[src/rtl/tff_seq_pkg.sv]
// ============================================================================
// Module   : tff_seq_pkg
// Purpose  : Shared state encoding for the t_ff count sequencer.
// Revision : 1.0 - initial release
// ============================================================================
`default_nettype none

package tff_seq_pkg;

   localparam int TFF_SEQ_STATE_W = 2;

   typedef enum logic [TFF_SEQ_STATE_W-1:0] {
      IDLE = 2'd0,
      RUN  = 2'd1,
      HOLD = 2'd2,
      DONE = 2'd3
   } tff_seq_state_t;

endpackage

`default_nettype wire

[src/rtl/t_ff.sv]
// ============================================================================
// Module   : t_ff
// Purpose  : Toggle flip-flop with synchronous active-high reset.
// Revision : 1.0 - initial release
// ============================================================================
`default_nettype none

module t_ff (
   input  logic clk,
   input  logic rst,
   input  logic t,
   output logic q,
   output logic qbar
);

   always_ff @(posedge clk) begin
      if (rst)
         q <= 1'b0;
      else if (t)
         q <= ~q;
   end

   assign qbar = ~q;

endmodule

`default_nettype wire

[src/rtl/tff_count_sequencer.sv]
// ============================================================================
// Module   : tff_count_sequencer
// Purpose  : FSM driving a bank of t_ff cells as an up-counter to a latched
//            limit, with pause/abort. Optional macro TFF_SEQ_AUTORELOAD_EN
//            turns the terminal count into an auto-reload with a wrap pulse.
// Revision : 1.0 - initial release
// ============================================================================
`default_nettype none

module tff_count_sequencer
   import tff_seq_pkg::*;
#(
   parameter int WIDTH = 4
) (
   input  logic             clk,
   input  logic             rst,
   input  logic             start,
   input  logic             stop,
   input  logic [WIDTH-1:0] load_val,
   output logic [WIDTH-1:0] count,
   output logic             busy,
   output logic             done,
   output logic             wrap
);

   tff_seq_state_t   r_state;
   tff_seq_state_t   w_state_nxt;
   logic [WIDTH-1:0] r_limit;
   logic             w_latch;
   logic [WIDTH-1:0] w_t;
   logic [WIDTH-1:0] w_inc;
   logic [WIDTH-1:0] w_qbar_unused;
   logic             w_at_limit;
   logic             r_busy;
   logic             r_done;
   logic             w_busy_nxt;
   logic             w_done_nxt;
   logic             w_wrap_nxt;

   // Increment toggles: a bit flips when every lower bit is already one.
   genvar gi;
   generate
      for (gi = 0; gi < WIDTH; gi++) begin : g_inc
         if (gi == 0) begin : g_lsb
            assign w_inc[gi] = 1'b1;
         end else begin : g_upper
            assign w_inc[gi] = &count[gi-1:0];
         end
      end
   endgenerate

   generate
      for (gi = 0; gi < WIDTH; gi++) begin : g_bank
         t_ff u_t_ff (
            .clk  (clk),
            .rst  (rst),
            .t    (w_t[gi]),
            .q    (count[gi]),
            .qbar (w_qbar_unused[gi])
         );
      end
   endgenerate

   assign w_at_limit = (count == r_limit);

   always_comb begin
      w_state_nxt = r_state;
      w_t         = '0;
      w_latch     = 1'b0;
      w_wrap_nxt  = 1'b0;
      case (r_state)
         IDLE: begin
            if (start && !stop) begin
               w_latch = 1'b1;
               w_t     = count;
`ifdef TFF_SEQ_AUTORELOAD_EN
               w_state_nxt = RUN;
`else
               w_state_nxt = (load_val == '0) ? DONE : RUN;
`endif
            end
         end
         RUN: begin
            if (stop) begin
               w_state_nxt = HOLD;
            end else if (w_at_limit) begin
`ifdef TFF_SEQ_AUTORELOAD_EN
               w_t        = count;
               w_wrap_nxt = 1'b1;
`else
               w_state_nxt = DONE;
`endif
            end else begin
               w_t = w_inc;
            end
         end
         HOLD: begin
            if (stop) begin
               w_t         = count;
               w_state_nxt = IDLE;
            end else if (start) begin
               w_state_nxt = RUN;
            end
         end
         DONE:    w_state_nxt = IDLE;
         default: w_state_nxt = IDLE;
      endcase
   end

   // Status flags are registered from the next state so they never glitch on inputs.
   assign w_busy_nxt = (w_state_nxt == RUN) || (w_state_nxt == HOLD);
   assign w_done_nxt = (w_state_nxt == DONE);

   always_ff @(posedge clk) begin
      if (rst) begin
         r_state <= IDLE;
         r_limit <= '0;
         r_busy  <= 1'b0;
         r_done  <= 1'b0;
      end else begin
         r_state <= w_state_nxt;
         r_busy  <= w_busy_nxt;
         r_done  <= w_done_nxt;
         if (w_latch)
            r_limit <= load_val;
      end
   end

`ifdef TFF_SEQ_AUTORELOAD_EN
   logic r_wrap;

   always_ff @(posedge clk) begin
      if (rst)
         r_wrap <= 1'b0;
      else
         r_wrap <= w_wrap_nxt;
   end

   assign wrap = r_wrap;
`else
   logic w_wrap_unused;

   assign w_wrap_unused = w_wrap_nxt;
   assign wrap          = 1'b0;
`endif

   assign busy = r_busy;
   assign done = r_done;

endmodule

`default_nettype wire
[config.mk]
export PLATFORM = asap7
export DESIGN_NAME = tff_count_sequencer
export DESIGN_NICKNAME = d
export VERILOG_FILES = /design/src/rtl/tff_seq_pkg.sv /design/src/rtl/t_ff.sv /design/src/rtl/tff_count_sequencer.sv
export SDC_FILE = /design/constraint.sdc
export NUM_CORES = 1
export LEC_CHECK = 0
export BUFFER_PORTS_ARGS = -buffer_cell BUFx2_ASAP7_75t_R
export CAP_MARGIN = 20
export CELL_PAD_IN_SITES_DETAIL_PLACEMENT = 2
export CELL_PAD_IN_SITES_GLOBAL_PLACEMENT = 2
export CORE_MARGIN = 0.5
export CORE_UTILIZATION = 35
export CORNER = TC
export CTS_CLUSTER_DIAMETER = 50
export CTS_CLUSTER_SIZE = 10
export DETAILED_ROUTE_END_ITERATION = 6
export PLACE_DENSITY = 0.9
export SETUP_SLACK_MARGIN = 30.0
export SKIP_CTS_REPAIR_TIMING = 1
export SLEW_MARGIN = 20
export SYNTH_ARGS = -nofsm -noshare
export SYNTH_HDL_FRONTEND = slang
export SYNTH_SLANG_ARGS = --single-unit
[constraint.sdc]
# times in ps, capacitances in fF
create_clock -name clk -period 331 [get_ports clk]
set_clock_uncertainty 10 [all_clocks]
set_input_delay 16.55 -clock clk [delete_from_list [all_inputs] [get_ports clk]]
set_output_delay 16.55 -clock clk [all_outputs]
set_load 0.5 [all_outputs]
Yosys cells after proc, flatten, opt, wreduce, memory -nomap -nowiden
Index checks and enable logic that the tools add are counted.

Bitwise gates (word level): 4. Equal/unequal tests: 7. Reductions and logical operators: 7. Mux-type cells: 14.

Operators by type and width (number): 2-to-1 mux 4 bit (4); 2-to-1 mux 2 bit (6); case mux 4 bit (3 select lines) (1); equality test 2 bit (second input constant) (4); case mux 2 bit (4 select lines) (1); equality test 2 x 1 -> 1 bit (second input constant) (2); equality test 4 bit (1); logical NOT 4 bit (1); NOT 1 bit (4); AND reduction 3 bit (1); logical NOT 2 bit (1); 2-to-1 mux 1 bit (2); AND reduction 2 bit (1); logical AND 1 bit (1); logical NOT 1 bit (1); logical OR 1 bit (1).

Word-level logic and storage cells: 40. Output and inout bits: 7. Input bits: 8. Flip-flop bits (word level): 12.

Logic depth before layout (Yosys ltp)
Gate-level depths: netlist of run 1.

Depth in word-level cells: 6. Mapped depth: 6. Gate-level depth less buffers: 4.

By module
A second synthesis of run 1 with hierarchy kept.

Cells, all modules: 73. Area total of the unflattened synthesis: 9.710 µm².

By module, submodules not included: tff_count_sequencer (instances 1, area an instance 7.086 µm², cells each 57, sequential area each 2.333 µm²); t_ff (instances 4, area an instance 0.656 µm², cells each 4, sequential area each 0.292 µm²).

Worst setup path after synthesis of run 1
No wires, ideal clock.

Kind: flip-flop to flip-flop. Start point: reg g_bank[1].u_t_ff.q. End point: reg g_bank[1].u_t_ff.q. Data required time: 301.2 ps. Setup slack: 90.0 ps. Stages on the path, launching flop included: 6. Data arrival time: 211.2 ps. Buffers on the path: 1. Setup time: 19.8 ps. Cell sequence: DFFHQNx1 -> XOR2x2 -> OR4x1 -> BUFx6f -> AND5x1 -> AO31x2.

Cells in the longest elaborated chain, start to end: 4.

Ends and longest elaborated chain: start: declaration (line t_ff.sv:12) `output logic q,`; start signal: assignment (line t_ff.sv:20) `q <= ~q;`; equality test 4 bit (line tff_count_sequencer.sv:64) `assign w_at_limit = (count == r_limit);`; 2-to-1 mux 4 bit (line tff_count_sequencer.sv:86) `end else if (w_at_limit) begin`; 2-to-1 mux 4 bit (line tff_count_sequencer.sv:84) `if (stop) begin`; case mux 4 bit (3 select lines) (line tff_count_sequencer.sv:71) `case (r_state)`.

Parallel ways exist; a longest one is shown, timed or not. A chain may end at the register's enable or synchronous reset.

Final worst setup path of run 1
Start point: reg g_bank[0].u_t_ff.q. End point: reg r_busy, in the netlist busy.

Cells in the longest elaborated chain, start to end: 6.

Ends and longest elaborated chain: start: declaration (line t_ff.sv:12); start signal: assignment (line t_ff.sv:20); equality test 4 bit (*) (line tff_count_sequencer.sv:64); 2-to-1 mux 2 bit (*) (line tff_count_sequencer.sv:86); 2-to-1 mux 2 bit (*) (line tff_count_sequencer.sv:84); case mux 2 bit (4 select lines) (*) (line tff_count_sequencer.sv:71); equality test 2 x 1 -> 1 bit or equality test 2 bit (tied branches) (line tff_count_sequencer.sv:111) `assign w_busy_nxt = (w_state_nxt == RUN) || (w_state_nxt == HOLD);`; logical OR 1 bit (*) (line tff_count_sequencer.sv:111); end signal: assignment (line tff_count_sequencer.sv:122) `r_busy <= w_busy_nxt;`; end: declaration (line tff_count_sequencer.sv:34) `logic r_busy;`.

Mark *: on every way between the ends. The rest lies on a longest branch, timed or not.

==> metrics, run 1 <==
M3 WL post-DR 93 microns; routed length on M2 79 microns; XOR/XNOR share of the synthesized area 6.11%; largest family of logic cells by synthesized area compound AO/OA/AOI/OAI gates; WL M4 roughly 8 microns; clock sinks 12; I/O pins 15; M4 Track Usage GR 2.51%; area grow syn2layout 16.6%; Synth area leader DFFHQNx1; CTS tree done; Worst-path clk slew 22 ps; shortest period the worst path allows 272 ps; crit start category register; worst-margin pin slew slightly above 90 ps; Core Region between 20 and 30 sq um; period utilization 82.0%; gr ovfl total 0; height of the die 6.54 microns; CP max FO 10; # diodes 0; # setup viols final 0; post-synthesis sequential area ratio 32.6%; via/cell ratio 5.41; H-Tree Depth 1; wire per inst 1.41 microns; worst rel slew slack a little under three quarters; post-synthesis simple-gate area fraction a little under a quarter; chip width 6.54 microns; required time of the critical path between 300 and 400 ps; CP peak stage delay between 70 and 80 ps; Compound-Gate Fraction of Synth Area 24.3%; number of global-route vias before repair 708; R2R Path End busy; unrepaired setup endpoints after global routing no; I/O Buffers 13; final instance area 12.5 sq um; Setup TNS Final 0 ps; first-pass GRT wire length 304 microns; Worst Hold Path Cells 4; Tot GR Track Use 5.83%; status complete, no violations; slowest CP cell DFFHQNx1; Post-DP Area 11.9 sq um; Adder-Cell Fraction of Synth Area 0%; final hold vios 0; flop2flop setup slack slightly below 60 ps; Root Driver BUFx2; number of synthesized register bits 12; Max Buffers Root-to-Sink 2; maximum clock rate 3.68 GHz; nets about 100; Mapped Cells 82; Net Count, Synth 90; drt drc 0; synthesized area per cell 0.131 sq um; row cnt 20; Synth area leaders DFFHQNx1, AO31x2, OA211x2; Final ANT Viol Nets 0; Routability Congestion ~0.47; CTS Buf Count 3; starting density of the core roughly 36%; Initial DRT Pass Iterations 2; grt M3 use 11.4%; WS Path Type reg2reg; reg-to-reg startpoint g_bank[0].u_t_ff.q; via count 720; endpoint class of the critical path register; fraction of layout cells with a size suffix above 1 between 40% and 50%; Cell Chain, Critical Path XOR2x1 > OR4x1 > OR3x1 > OA211x2; worst endpoint data arrival time about 300 ps; Hold Crit Class in2reg; Pleak between 9 and 10 nW; Yosys cell types 24; GR peak layer M2; yosys warns 1; DR iter-0 viols 16; cell depth of the worst flop-to-flop path 4; max-cap violations 0; largest net degree at the start of global routing 14; Final Max Tran Viols 0; Post-Route WL 187 microns; hpwl dp 144 microns; WHS Endpoint g_bank[1].u_t_ff.q; min-delay src rst; Synth top area share 32.6%; Post-Syn Area 10.7 sq um; M2 Use GR 12.0%; Die Area 42.7 sq um; VDD IR-drop max 2.29 mV; P per Cell Area 6960 nW/um^2; worst skew pair latency 40 ps
## state kept, by name, summed over array words and instances, names as in the netlist
| signal | count |
|---|---|
| g_bank.u_t_ff.q | 4 |
| r_state | 2 |
| busy | 1 |
| done | 1 |
| r_limit | 4 |
## cell usage after synthesis (all sizes together)
library cell / number
AND3: 1
OAI21: 1
AO21: 1
AND4: 2
AND2: 2
INV: 11
OR3: 2
OA21: 3
AND5: 3
XOR2: 4
DFFHQN: 12
OR4: 4
AOI21: 3
OA211: 7
AO31: 4
BUF: 10
TIELO: 1
NAND2: 6
NOR2: 3
NAND3: 2
## metrics by stage
step	cells	setup WS [ps]	hold WS (ps)	utilization (%)	power, mW
2_1_floorplan	82	90.0	22.6	-	0.0640
3_3_place_gp	125	64.3	43.5	40.5	0.0646
3_5_place_dp	125	61.3	43.9	40.5	0.0650
4_1_cts	128	58.4	-3.46	41.2	0.0867
5_1_grt	133	54.7	11.4	42.5	0.0902
6_report	133	59.4	13.5	42.5	0.0870
## where the power goes
group          internal [mW]  switching, mW
sequential            0.0451        0.00166
combinational        0.00799        0.00931
clock                0.00937         0.0135
total                 0.0625         0.0245
## layout make-up
class	instances	area, sq um
clock buffer	3	0.219
fill	192	16.9
inverter	11	0.481
multi-input combinational	48	5.79
sequential	12	3.50
tap	40	1.17
tie	1	0.0437
timing repair buffer	18	1.31
## worst max path at each step
stage                                  start            endpoint  slack [ps]  cells after the start
after detailed placement  g_bank[0].u_t_ff.q  g_bank[1].u_t_ff.q          61                      4
after CTS                 g_bank[0].u_t_ff.q                busy          58                      4
after floorplan           g_bank[1].u_t_ff.q  g_bank[1].u_t_ff.q          90                      5
after global placement    g_bank[0].u_t_ff.q                busy          64                      4
final                     g_bank[0].u_t_ff.q                busy          59                      4
after global routing      g_bank[0].u_t_ff.q                busy          55                      4
## cells by family after synthesis
kind of cell / Yosys count
flip-flops: 12
buffers and inverters: 21
AO/OA/AOI/OAI: 19
other: 1
AND/OR/NAND/NOR: 25
XOR/XNOR: 4
## cells in the final DEF (no fill, tap or decap), types with 2 or more instances in the layout
cell type  synthesis  routed
BUFx2              7      21
NOR2x1             3       3
AOI21x1            3       3
OR3x1              2       2
OR4x1              4       4
AND2x2             2       2
OA21x2             3       3
DFFHQNx1          12      12
INVx1             11      11
AND5x1             3       3
NAND2x1            6       6
NAND3x1            2       2
AO31x2             4       4
XOR2x2             3       3
OA211x2            7       7
## worst max-delay path: cells and delay by family (launching register included)
| family | cells | cell delay (ps) |
|---|---|---|
| compound gates | 1 | 37 |
| xor+xnor | 1 | 35 |
| flops | 1 | 74 |
| simple gates | 2 | 110 |
## per-layer routing
| metal | share of wire (%) | up-vias |
|---|---|---|
| M6 | 0 | 0 |
| M1 | - | 299 |
| M2 | 42 | 388 |
| M3 | 50 | 21 |
| M5 | 2.7 | 0 |
| M4 | 4.3 | 12 |
| M7 | 0 | - |
No activity file was read; power rests on OpenSTA's default activity.
==> run 2, diff against run 1 <==
==> constraint.sdc (replaced) <==
# times in ps, capacitances in fF
create_clock -name clk -period 250 [get_ports clk]
set_clock_uncertainty 10 [all_clocks]
set_input_delay 12.5 -clock clk [delete_from_list [all_inputs] [get_ports clk]]
set_output_delay 12.5 -clock clk [all_outputs]
set_load 0.5 [all_outputs]
==> metrics, run 2 (synthesized netlist as in run 1, its figures left out) <==
number of global-route vias before repair 808 (was 708); Root Driver BUFx2 (unchanged); CP peak stage delay 60 ps (was 74 ps); slowest CP cell DFFHQNx1 (unchanged); CTS tree done (unchanged); Max Buffers Root-to-Sink 2 (unchanged); period utilization 93.9% (was 82.0%); first-pass GRT wire length 327 microns (was 304 microns); required time of the critical path 277 ps (was 358 ps); worst skew pair latency 41 ps (was 40 ps); unrepaired setup endpoints after global routing yes (was no); clock sinks 12 (unchanged); Pleak 12.8 nW (was 9.93 nW); worst path bufs/invs 1 (was 0); maximum clock rate 4.26 GHz (was 3.68 GHz); drt drc 0 (unchanged); via/cell ratio 5.21 (was 5.41); WHS Endpoint g_bank[2].u_t_ff.q (was g_bank[1].u_t_ff.q); Internal 0.0956 mW (was 0.0625 mW); Worst-path clk slew 23 ps (was 22 ps); Tot GR Track Use 6.05% (was 5.83%); H-Tree Depth 1 (unchanged); row cnt 20 (unchanged); # setup viols final 0 (unchanged); R2R Path End busy (unchanged); Post-Route WL 199 microns (was 187 microns); Routability Congestion 0.470 (was 0.473); cell depth of the worst flop-to-flop path 5 (was 4); min-delay src rst (unchanged); Sw Pwr 0.0356 mW (was 0.0245 mW); pre-CTS setup slack 7.65 ps (was 61.3 ps); gr ovfl total 0 (unchanged); Post-DP Area 12.8 sq um (was 11.9 sq um); nets 118 (was 103); height of the die 6.54 microns (unchanged); worst rel slew slack 70.9% (was 71.1%); final setup margin 15.3 ps (was 59.4 ps); largest net degree at the start of global routing 14 (unchanged); reg-to-reg startpoint g_bank[1].u_t_ff.q (was g_bank[0].u_t_ff.q); switching share of total power 27.1% (was 28.2%); Clock Power Share 29.4% (was 26.3%); Final ANT Viol Nets 0 (unchanged); WS Path Type reg2reg (unchanged); I/O pins 15 (unchanged); VDD IR-drop max 3.30 mV (was 2.29 mV); wire per inst 1.34 microns (was 1.41 microns); DR iter-0 viols 15 (was 16); Combinational Power Share 23.9% (was 19.9%); hpwl dp 150 microns (was 144 microns); CP top delay family simple AND/OR/NAND/NOR gates (unchanged); Regs by FF count g_bank.u_t_ff.q: 4 flops, r_limit: 4 flops, r_state: 2 flops (unchanged); Seq pwr share 46.7% (was 53.8%); most common cell after layout, fill and taps aside BUFx2 (unchanged); Worst Hold Path Cells 4 (unchanged); Core Region 29.5 sq um (unchanged); most frequent cells in the layout BUFx2, BUFx3, DFFHQNx1 (was BUFx2, DFFHQNx1, INVx1); flop2flop setup slack 15 ps (was 59 ps); I/O Buffers 13 (unchanged); area grow syn2layout 32.6% (was 16.6%); Die Area 42.7 sq um (unchanged); # diodes 0 (unchanged); final instance area 14.2 sq um (was 12.5 sq um); via count 777 (was 720); starting density of the core 36.4% (unchanged); Final Max Tran Viols 0 (unchanged); endpoint class of the critical path register (unchanged); P per Cell Area 9230 nW/um^2 (was 6960 nW/um^2); crit start category register (unchanged); Hold Crit Class in2reg (unchanged); chip width 6.54 microns (unchanged); Cell Chain, Critical Path XOR2x2 > OR4x1 > BUFx6f > OR3x1 > OA211x2 (was XOR2x1 > OR4x1 > OR3x1 > OA211x2); Setup TNS Final 0 ps (unchanged); Initial DRT Pass Iterations 2 (unchanged); max-cap violations 0 (unchanged); CTS Buf Count 3 (unchanged); final hold vios 0 (unchanged); worst endpoint data arrival time 262 ps (was 298 ps); CP max FO 5 (was 10); worst-margin pin slew 93.1 ps (was 92.4 ps); status complete, no violations (unchanged); fraction of layout cells with a size suffix above 1 54.1% (was 44.1%); shortest period the worst path allows 235 ps (was 272 ps)
## run 2: worst max-delay path by stage
stage / start / endpoint / depth (start not counted)
final: g_bank[1].u_t_ff.q / busy / 5
after floorplan: g_bank[0].u_t_ff.q / busy / 6
after CTS: r_limit[0] / busy / 5
after detailed placement: g_bank[0].u_t_ff.q / g_bank[3].u_t_ff.q / 5
after global placement: g_bank[0].u_t_ff.q / g_bank[3].u_t_ff.q / 5
after global routing: g_bank[1].u_t_ff.q / busy / 5
## run 2: cell type report
| type | instances | area [sq um] |
|---|---|---|
| fillers | 197 | 15.2 |
| multi-input cells | 48 | 6.02 |
| flip-flops and latches | 12 | 3.50 |
| repair buffers | 33 | 2.68 |
| well taps | 40 | 1.17 |
| inverters | 11 | 0.481 |
| clock buffers | 4 | 0.335 |
| tie cells | 1 | 0.0437 |
## run 2: worst reg2reg max path: cells and delay by family, from the launching register on
family / cells / stage delay, ps
AND/OR/NAND/NOR: 2 / 72
flip-flops: 1 / 60
AO/OA/AOI/OAI: 1 / 35
XOR/XNOR: 1 / 30
buffers and inverters: 1 / 25
## run 2: power groups by stage
stage | Clock [mW] | Sequential, mW | Combinational [mW]
after floorplan | 0 | 0.0637 | 0.0210
after global placement | 0 | 0.0639 | 0.0255
after detailed placement | 0 | 0.0638 | 0.0260
after CTS | 0.0388 | 0.0615 | 0.0262
after global routing | 0.0405 | 0.0614 | 0.0331
final | 0.0387 | 0.0612 | 0.0314
## run 2: routing by layer
metal / wire (microns) / track usage, % / vias to the layer above
M7: 0 / 0 / -
M6: 0 / 0 / 0
M5: 8 / 2.57 / 0
M4: 8 / 1.20 / 12
M3: 101 / 13.3 / 23
M2: 80 / 12.1 / 412
M1: - / - / 330
## run 2: per-stage QoR
step	hold slack [ps]	power (mW)	std cells	util, %
CTS	-7.66	0.127	138	44.5
global route	7.12	0.135	149	48.3
floorplan	18.5	0.0847	82	-
finish	8.35	0.131	149	48.3
detailed placement	39.5	0.0898	134	43.4
global placement	39.4	0.0893	134	43.4
==> run 3, diff against run 2 <==
--- a/config.mk
+++ b/config.mk
@@ -5,12 +5,13 @@
 export SDC_FILE = /design/constraint.sdc
 export NUM_CORES = 1
 export LEC_CHECK = 0
+export ABC_AREA = 1
 export BUFFER_PORTS_ARGS = -buffer_cell BUFx2_ASAP7_75t_R
 export CAP_MARGIN = 20
 export CELL_PAD_IN_SITES_DETAIL_PLACEMENT = 2
 export CELL_PAD_IN_SITES_GLOBAL_PLACEMENT = 2
 export CORE_MARGIN = 0.5
-export CORE_UTILIZATION = 35
+export CORE_UTILIZATION = 34
 export CORNER = TC
 export CTS_CLUSTER_DIAMETER = 50
 export CTS_CLUSTER_SIZE = 10
==> metrics, run 3 <==
Root Driver BUFx2 (unchanged); via count 742 (was 777); H-Tree Depth 1 (unchanged); drt drc 0 (unchanged); number of global-route vias before repair 739 (was 808); first-pass GRT wire length 314 microns (was 327 microns); Fin Hold WS 8.35 ps (about the same); chip width 6.58 microns (was 6.54 microns); gr ovfl total 0 (unchanged); min-delay src rst (unchanged); Register Area 3.50 sq um (unchanged); Die Area 43.3 sq um (was 42.7 sq um); Yosys cell types 24 (unchanged); max-cap violations 0 (unchanged); Final ANT Viol Nets 0 (unchanged); nets 122 (was 118); worst path bufs/invs 0 (was 1); Core Region 29.7 sq um (was 29.5 sq um); largest net degree at the start of global routing 11 (was 14); DR iter-0 viols 0 (was 15); CTS tree done (unchanged); CP top delay family simple AND/OR/NAND/NOR gates (unchanged); row cnt 20 (unchanged); Commonest cells post-synth INVx1, DFFHQNx1, AND2x2 (was DFFHQNx1, INVx1, BUFx2, OA211x2, NAND2x1); Non-Filler Instances 152 (was 149); shortest period the worst path allows 227 ps (was 235 ps); most common cell after layout, fill and taps aside BUFx2 (unchanged); # diodes 0 (unchanged); count leader, synth INVx1 (was DFFHQNx1); worst-margin pin slew 53.9 ps (was 93.1 ps); Placed Cells 141 (was 134); WHS Endpoint g_bank[0].u_t_ff.q (was g_bank[2].u_t_ff.q); Worst Hold Path Cells 4 (unchanged); cell depth of the worst flop-to-flop path 6 (was 5); Setup TNS Final 0 ps (unchanged); Synth top area share 33.0% (was 32.6%); Worst-path clk slew 21 ps (was 23 ps); VDD IR-drop max 4.70 mV (was 3.30 mV); # setup viols final 0 (unchanged); Pleak 13.1 nW (was 12.8 nW); flop2flop setup slack 23 ps (was 15 ps); period utilization 90.8% (was 93.9%); Final Max Tran Viols 0 (unchanged); Initial DRT Pass Iterations 1 (was 2); Net Count, Synth 99 (was 90); Tot GR Track Use 5.86% (was 6.05%); fillers 208 (was 197); via/cell ratio 4.88 (was 5.21); Regs by FF count g_bank.u_t_ff.q: 4 flops, r_limit: 4 flops, r_state: 2 flops (unchanged); Post-DP Area 12.5 sq um (was 12.8 sq um); final core utilization 46.2% (was 48.3%); overall power 0.119 mW (was 0.131 mW); yosys warns 1 (unchanged); Synth area leaders DFFHQNx1, AND2x2, INVx1 (was DFFHQNx1, AO31x2, OA211x2); unrepaired setup endpoints after global routing yes (unchanged); synthesized area per cell 0.116 sq um (was 0.131 sq um); I/O pins 15 (unchanged); worst endpoint data arrival time 246 ps (was 262 ps); Cell Chain, Critical Path XOR2x2 > NOR2x1 > AOI21x1 > AND2x2 > AO21x1 > AND2x4 (was XOR2x2 > OR4x1 > BUFx6f > OR3x1 > OA211x2); final setup margin 23.0 ps (was 15.3 ps); final instance area 13.7 sq um (was 14.2 sq um); Max Buffers Root-to-Sink 2 (unchanged); maximum clock rate 4.40 GHz (was 4.26 GHz); fraction of layout cells with a size suffix above 1 50.0% (was 54.1%); hpwl dp 160 microns (was 150 microns); pre-CTS setup slack 16.2 ps (was 7.65 ps); I/O Buffers 13 (unchanged); status complete, no violations (unchanged); final hold vios 0 (unchanged); R2R Path End g_bank[1].u_t_ff.q (was busy); endpoint class of the critical path register (unchanged); CP max FO 3 (was 5); CTS Buf Count 3 (unchanged); Post-Syn Area 10.6 sq um (was 10.7 sq um); Mapped Cells 91 (was 82); WS Path Type reg2reg (unchanged); number of synthesized register bits 12 (unchanged); wire per inst 1.28 microns (was 1.34 microns); post-synthesis sequential area ratio 33.0% (was 32.6%); required time of the critical path 269 ps (was 277 ps); Synth area leader DFFHQNx1 (unchanged); reg-to-reg startpoint r_limit[0] (was g_bank[1].u_t_ff.q); Routability Congestion 0.469 (was 0.470); asr flop ratio synth 0% (unchanged); clock sinks 12 (unchanged); Hold Crit Class in2reg (unchanged); slowest CP cell DFFHQNx1 (unchanged); most frequent cells in the layout BUFx2, INVx1, DFFHQNx1 (was BUFx2, BUFx3, DFFHQNx1); worst rel slew slack 83.2% (was 70.9%); crit start category register (unchanged); area grow syn2layout 29.6% (was 32.6%); main flop type after synthesis DFFHQNx1 (unchanged); CP peak stage delay 60 ps (about the same); height of the die 6.58 microns (was 6.54 microns); worst skew pair latency 40 ps (was 41 ps); starting density of the core 35.6% (was 36.4%); P per Cell Area 8680 nW/um^2 (was 9230 nW/um^2); Post-Route WL 194 microns (was 199 microns); area of the multi-input gates 5.85 sq um (was 6.02 sq um)
==> run 3: per-layer routing <==
metal,track usage (%),wire length (microns)
M2,12.6,81
M3,12.0,96
M4,1.49,10
M5,2.45,7
M6,0,0
M7,0,0
==> run 3: power breakdown <==
group | switching [mW] | internal, mW
logic | 0.0127 | 0.0144
clock network | 0.0176 | 0.0124
registers | 0.00202 | 0.0602
total | 0.0323 | 0.0869
==> run 3: worst max-delay path by stage <==
stage	start	endpoint	slack, ps	depth (start not counted)
6_report	r_limit[0]	g_bank[1].u_t_ff.q	23	6
5_1_grt	r_limit[2]	g_bank[1].u_t_ff.q	15	6
4_1_cts	g_bank[1].u_t_ff.q	g_bank[1].u_t_ff.q	15	6
3_5_place_dp	g_bank[1].u_t_ff.q	g_bank[1].u_t_ff.q	16	6
3_3_place_gp	g_bank[0].u_t_ff.q	busy	23	7
2_1_floorplan	g_bank[3].u_t_ff.q	g_bank[1].u_t_ff.q	22	6
==> run 3: logic make-up (layout without fill, tap and decap cells) <==
| logic type | Yosys count | after routing | synth area share [%] |
|---|---|---|---|
| and+or+nand+nor | 32 | 32 | 30.8 |
| DFF | 12 | 12 | 33.0 |
| buffers and inverters | 27 | 48 | 14.3 |
| other | 1 | 1 | 0.413 |
| xor gates and xnor gates | 4 | 4 | 6.19 |
| AOI/OAI and AO/OA | 15 | 15 | 15.3 |
==> run 3: area by class of cell <==
cell class | instances | share of cell area, %
inverters | 20 | 6.90
repair buffers | 25 | 14.6
well taps | 40 | 8.49
multi-input cells | 51 | 42.6
tie cells | 1 | 0.318
clock buffers | 3 | 1.59
flip-flops and latches | 12 | 25.5
==> run 3: worst min-delay path, cell delays in order <==
cell    delay (ps)
BUFx2           13
BUFx2           18
NOR2x1          10
AND2x2          19
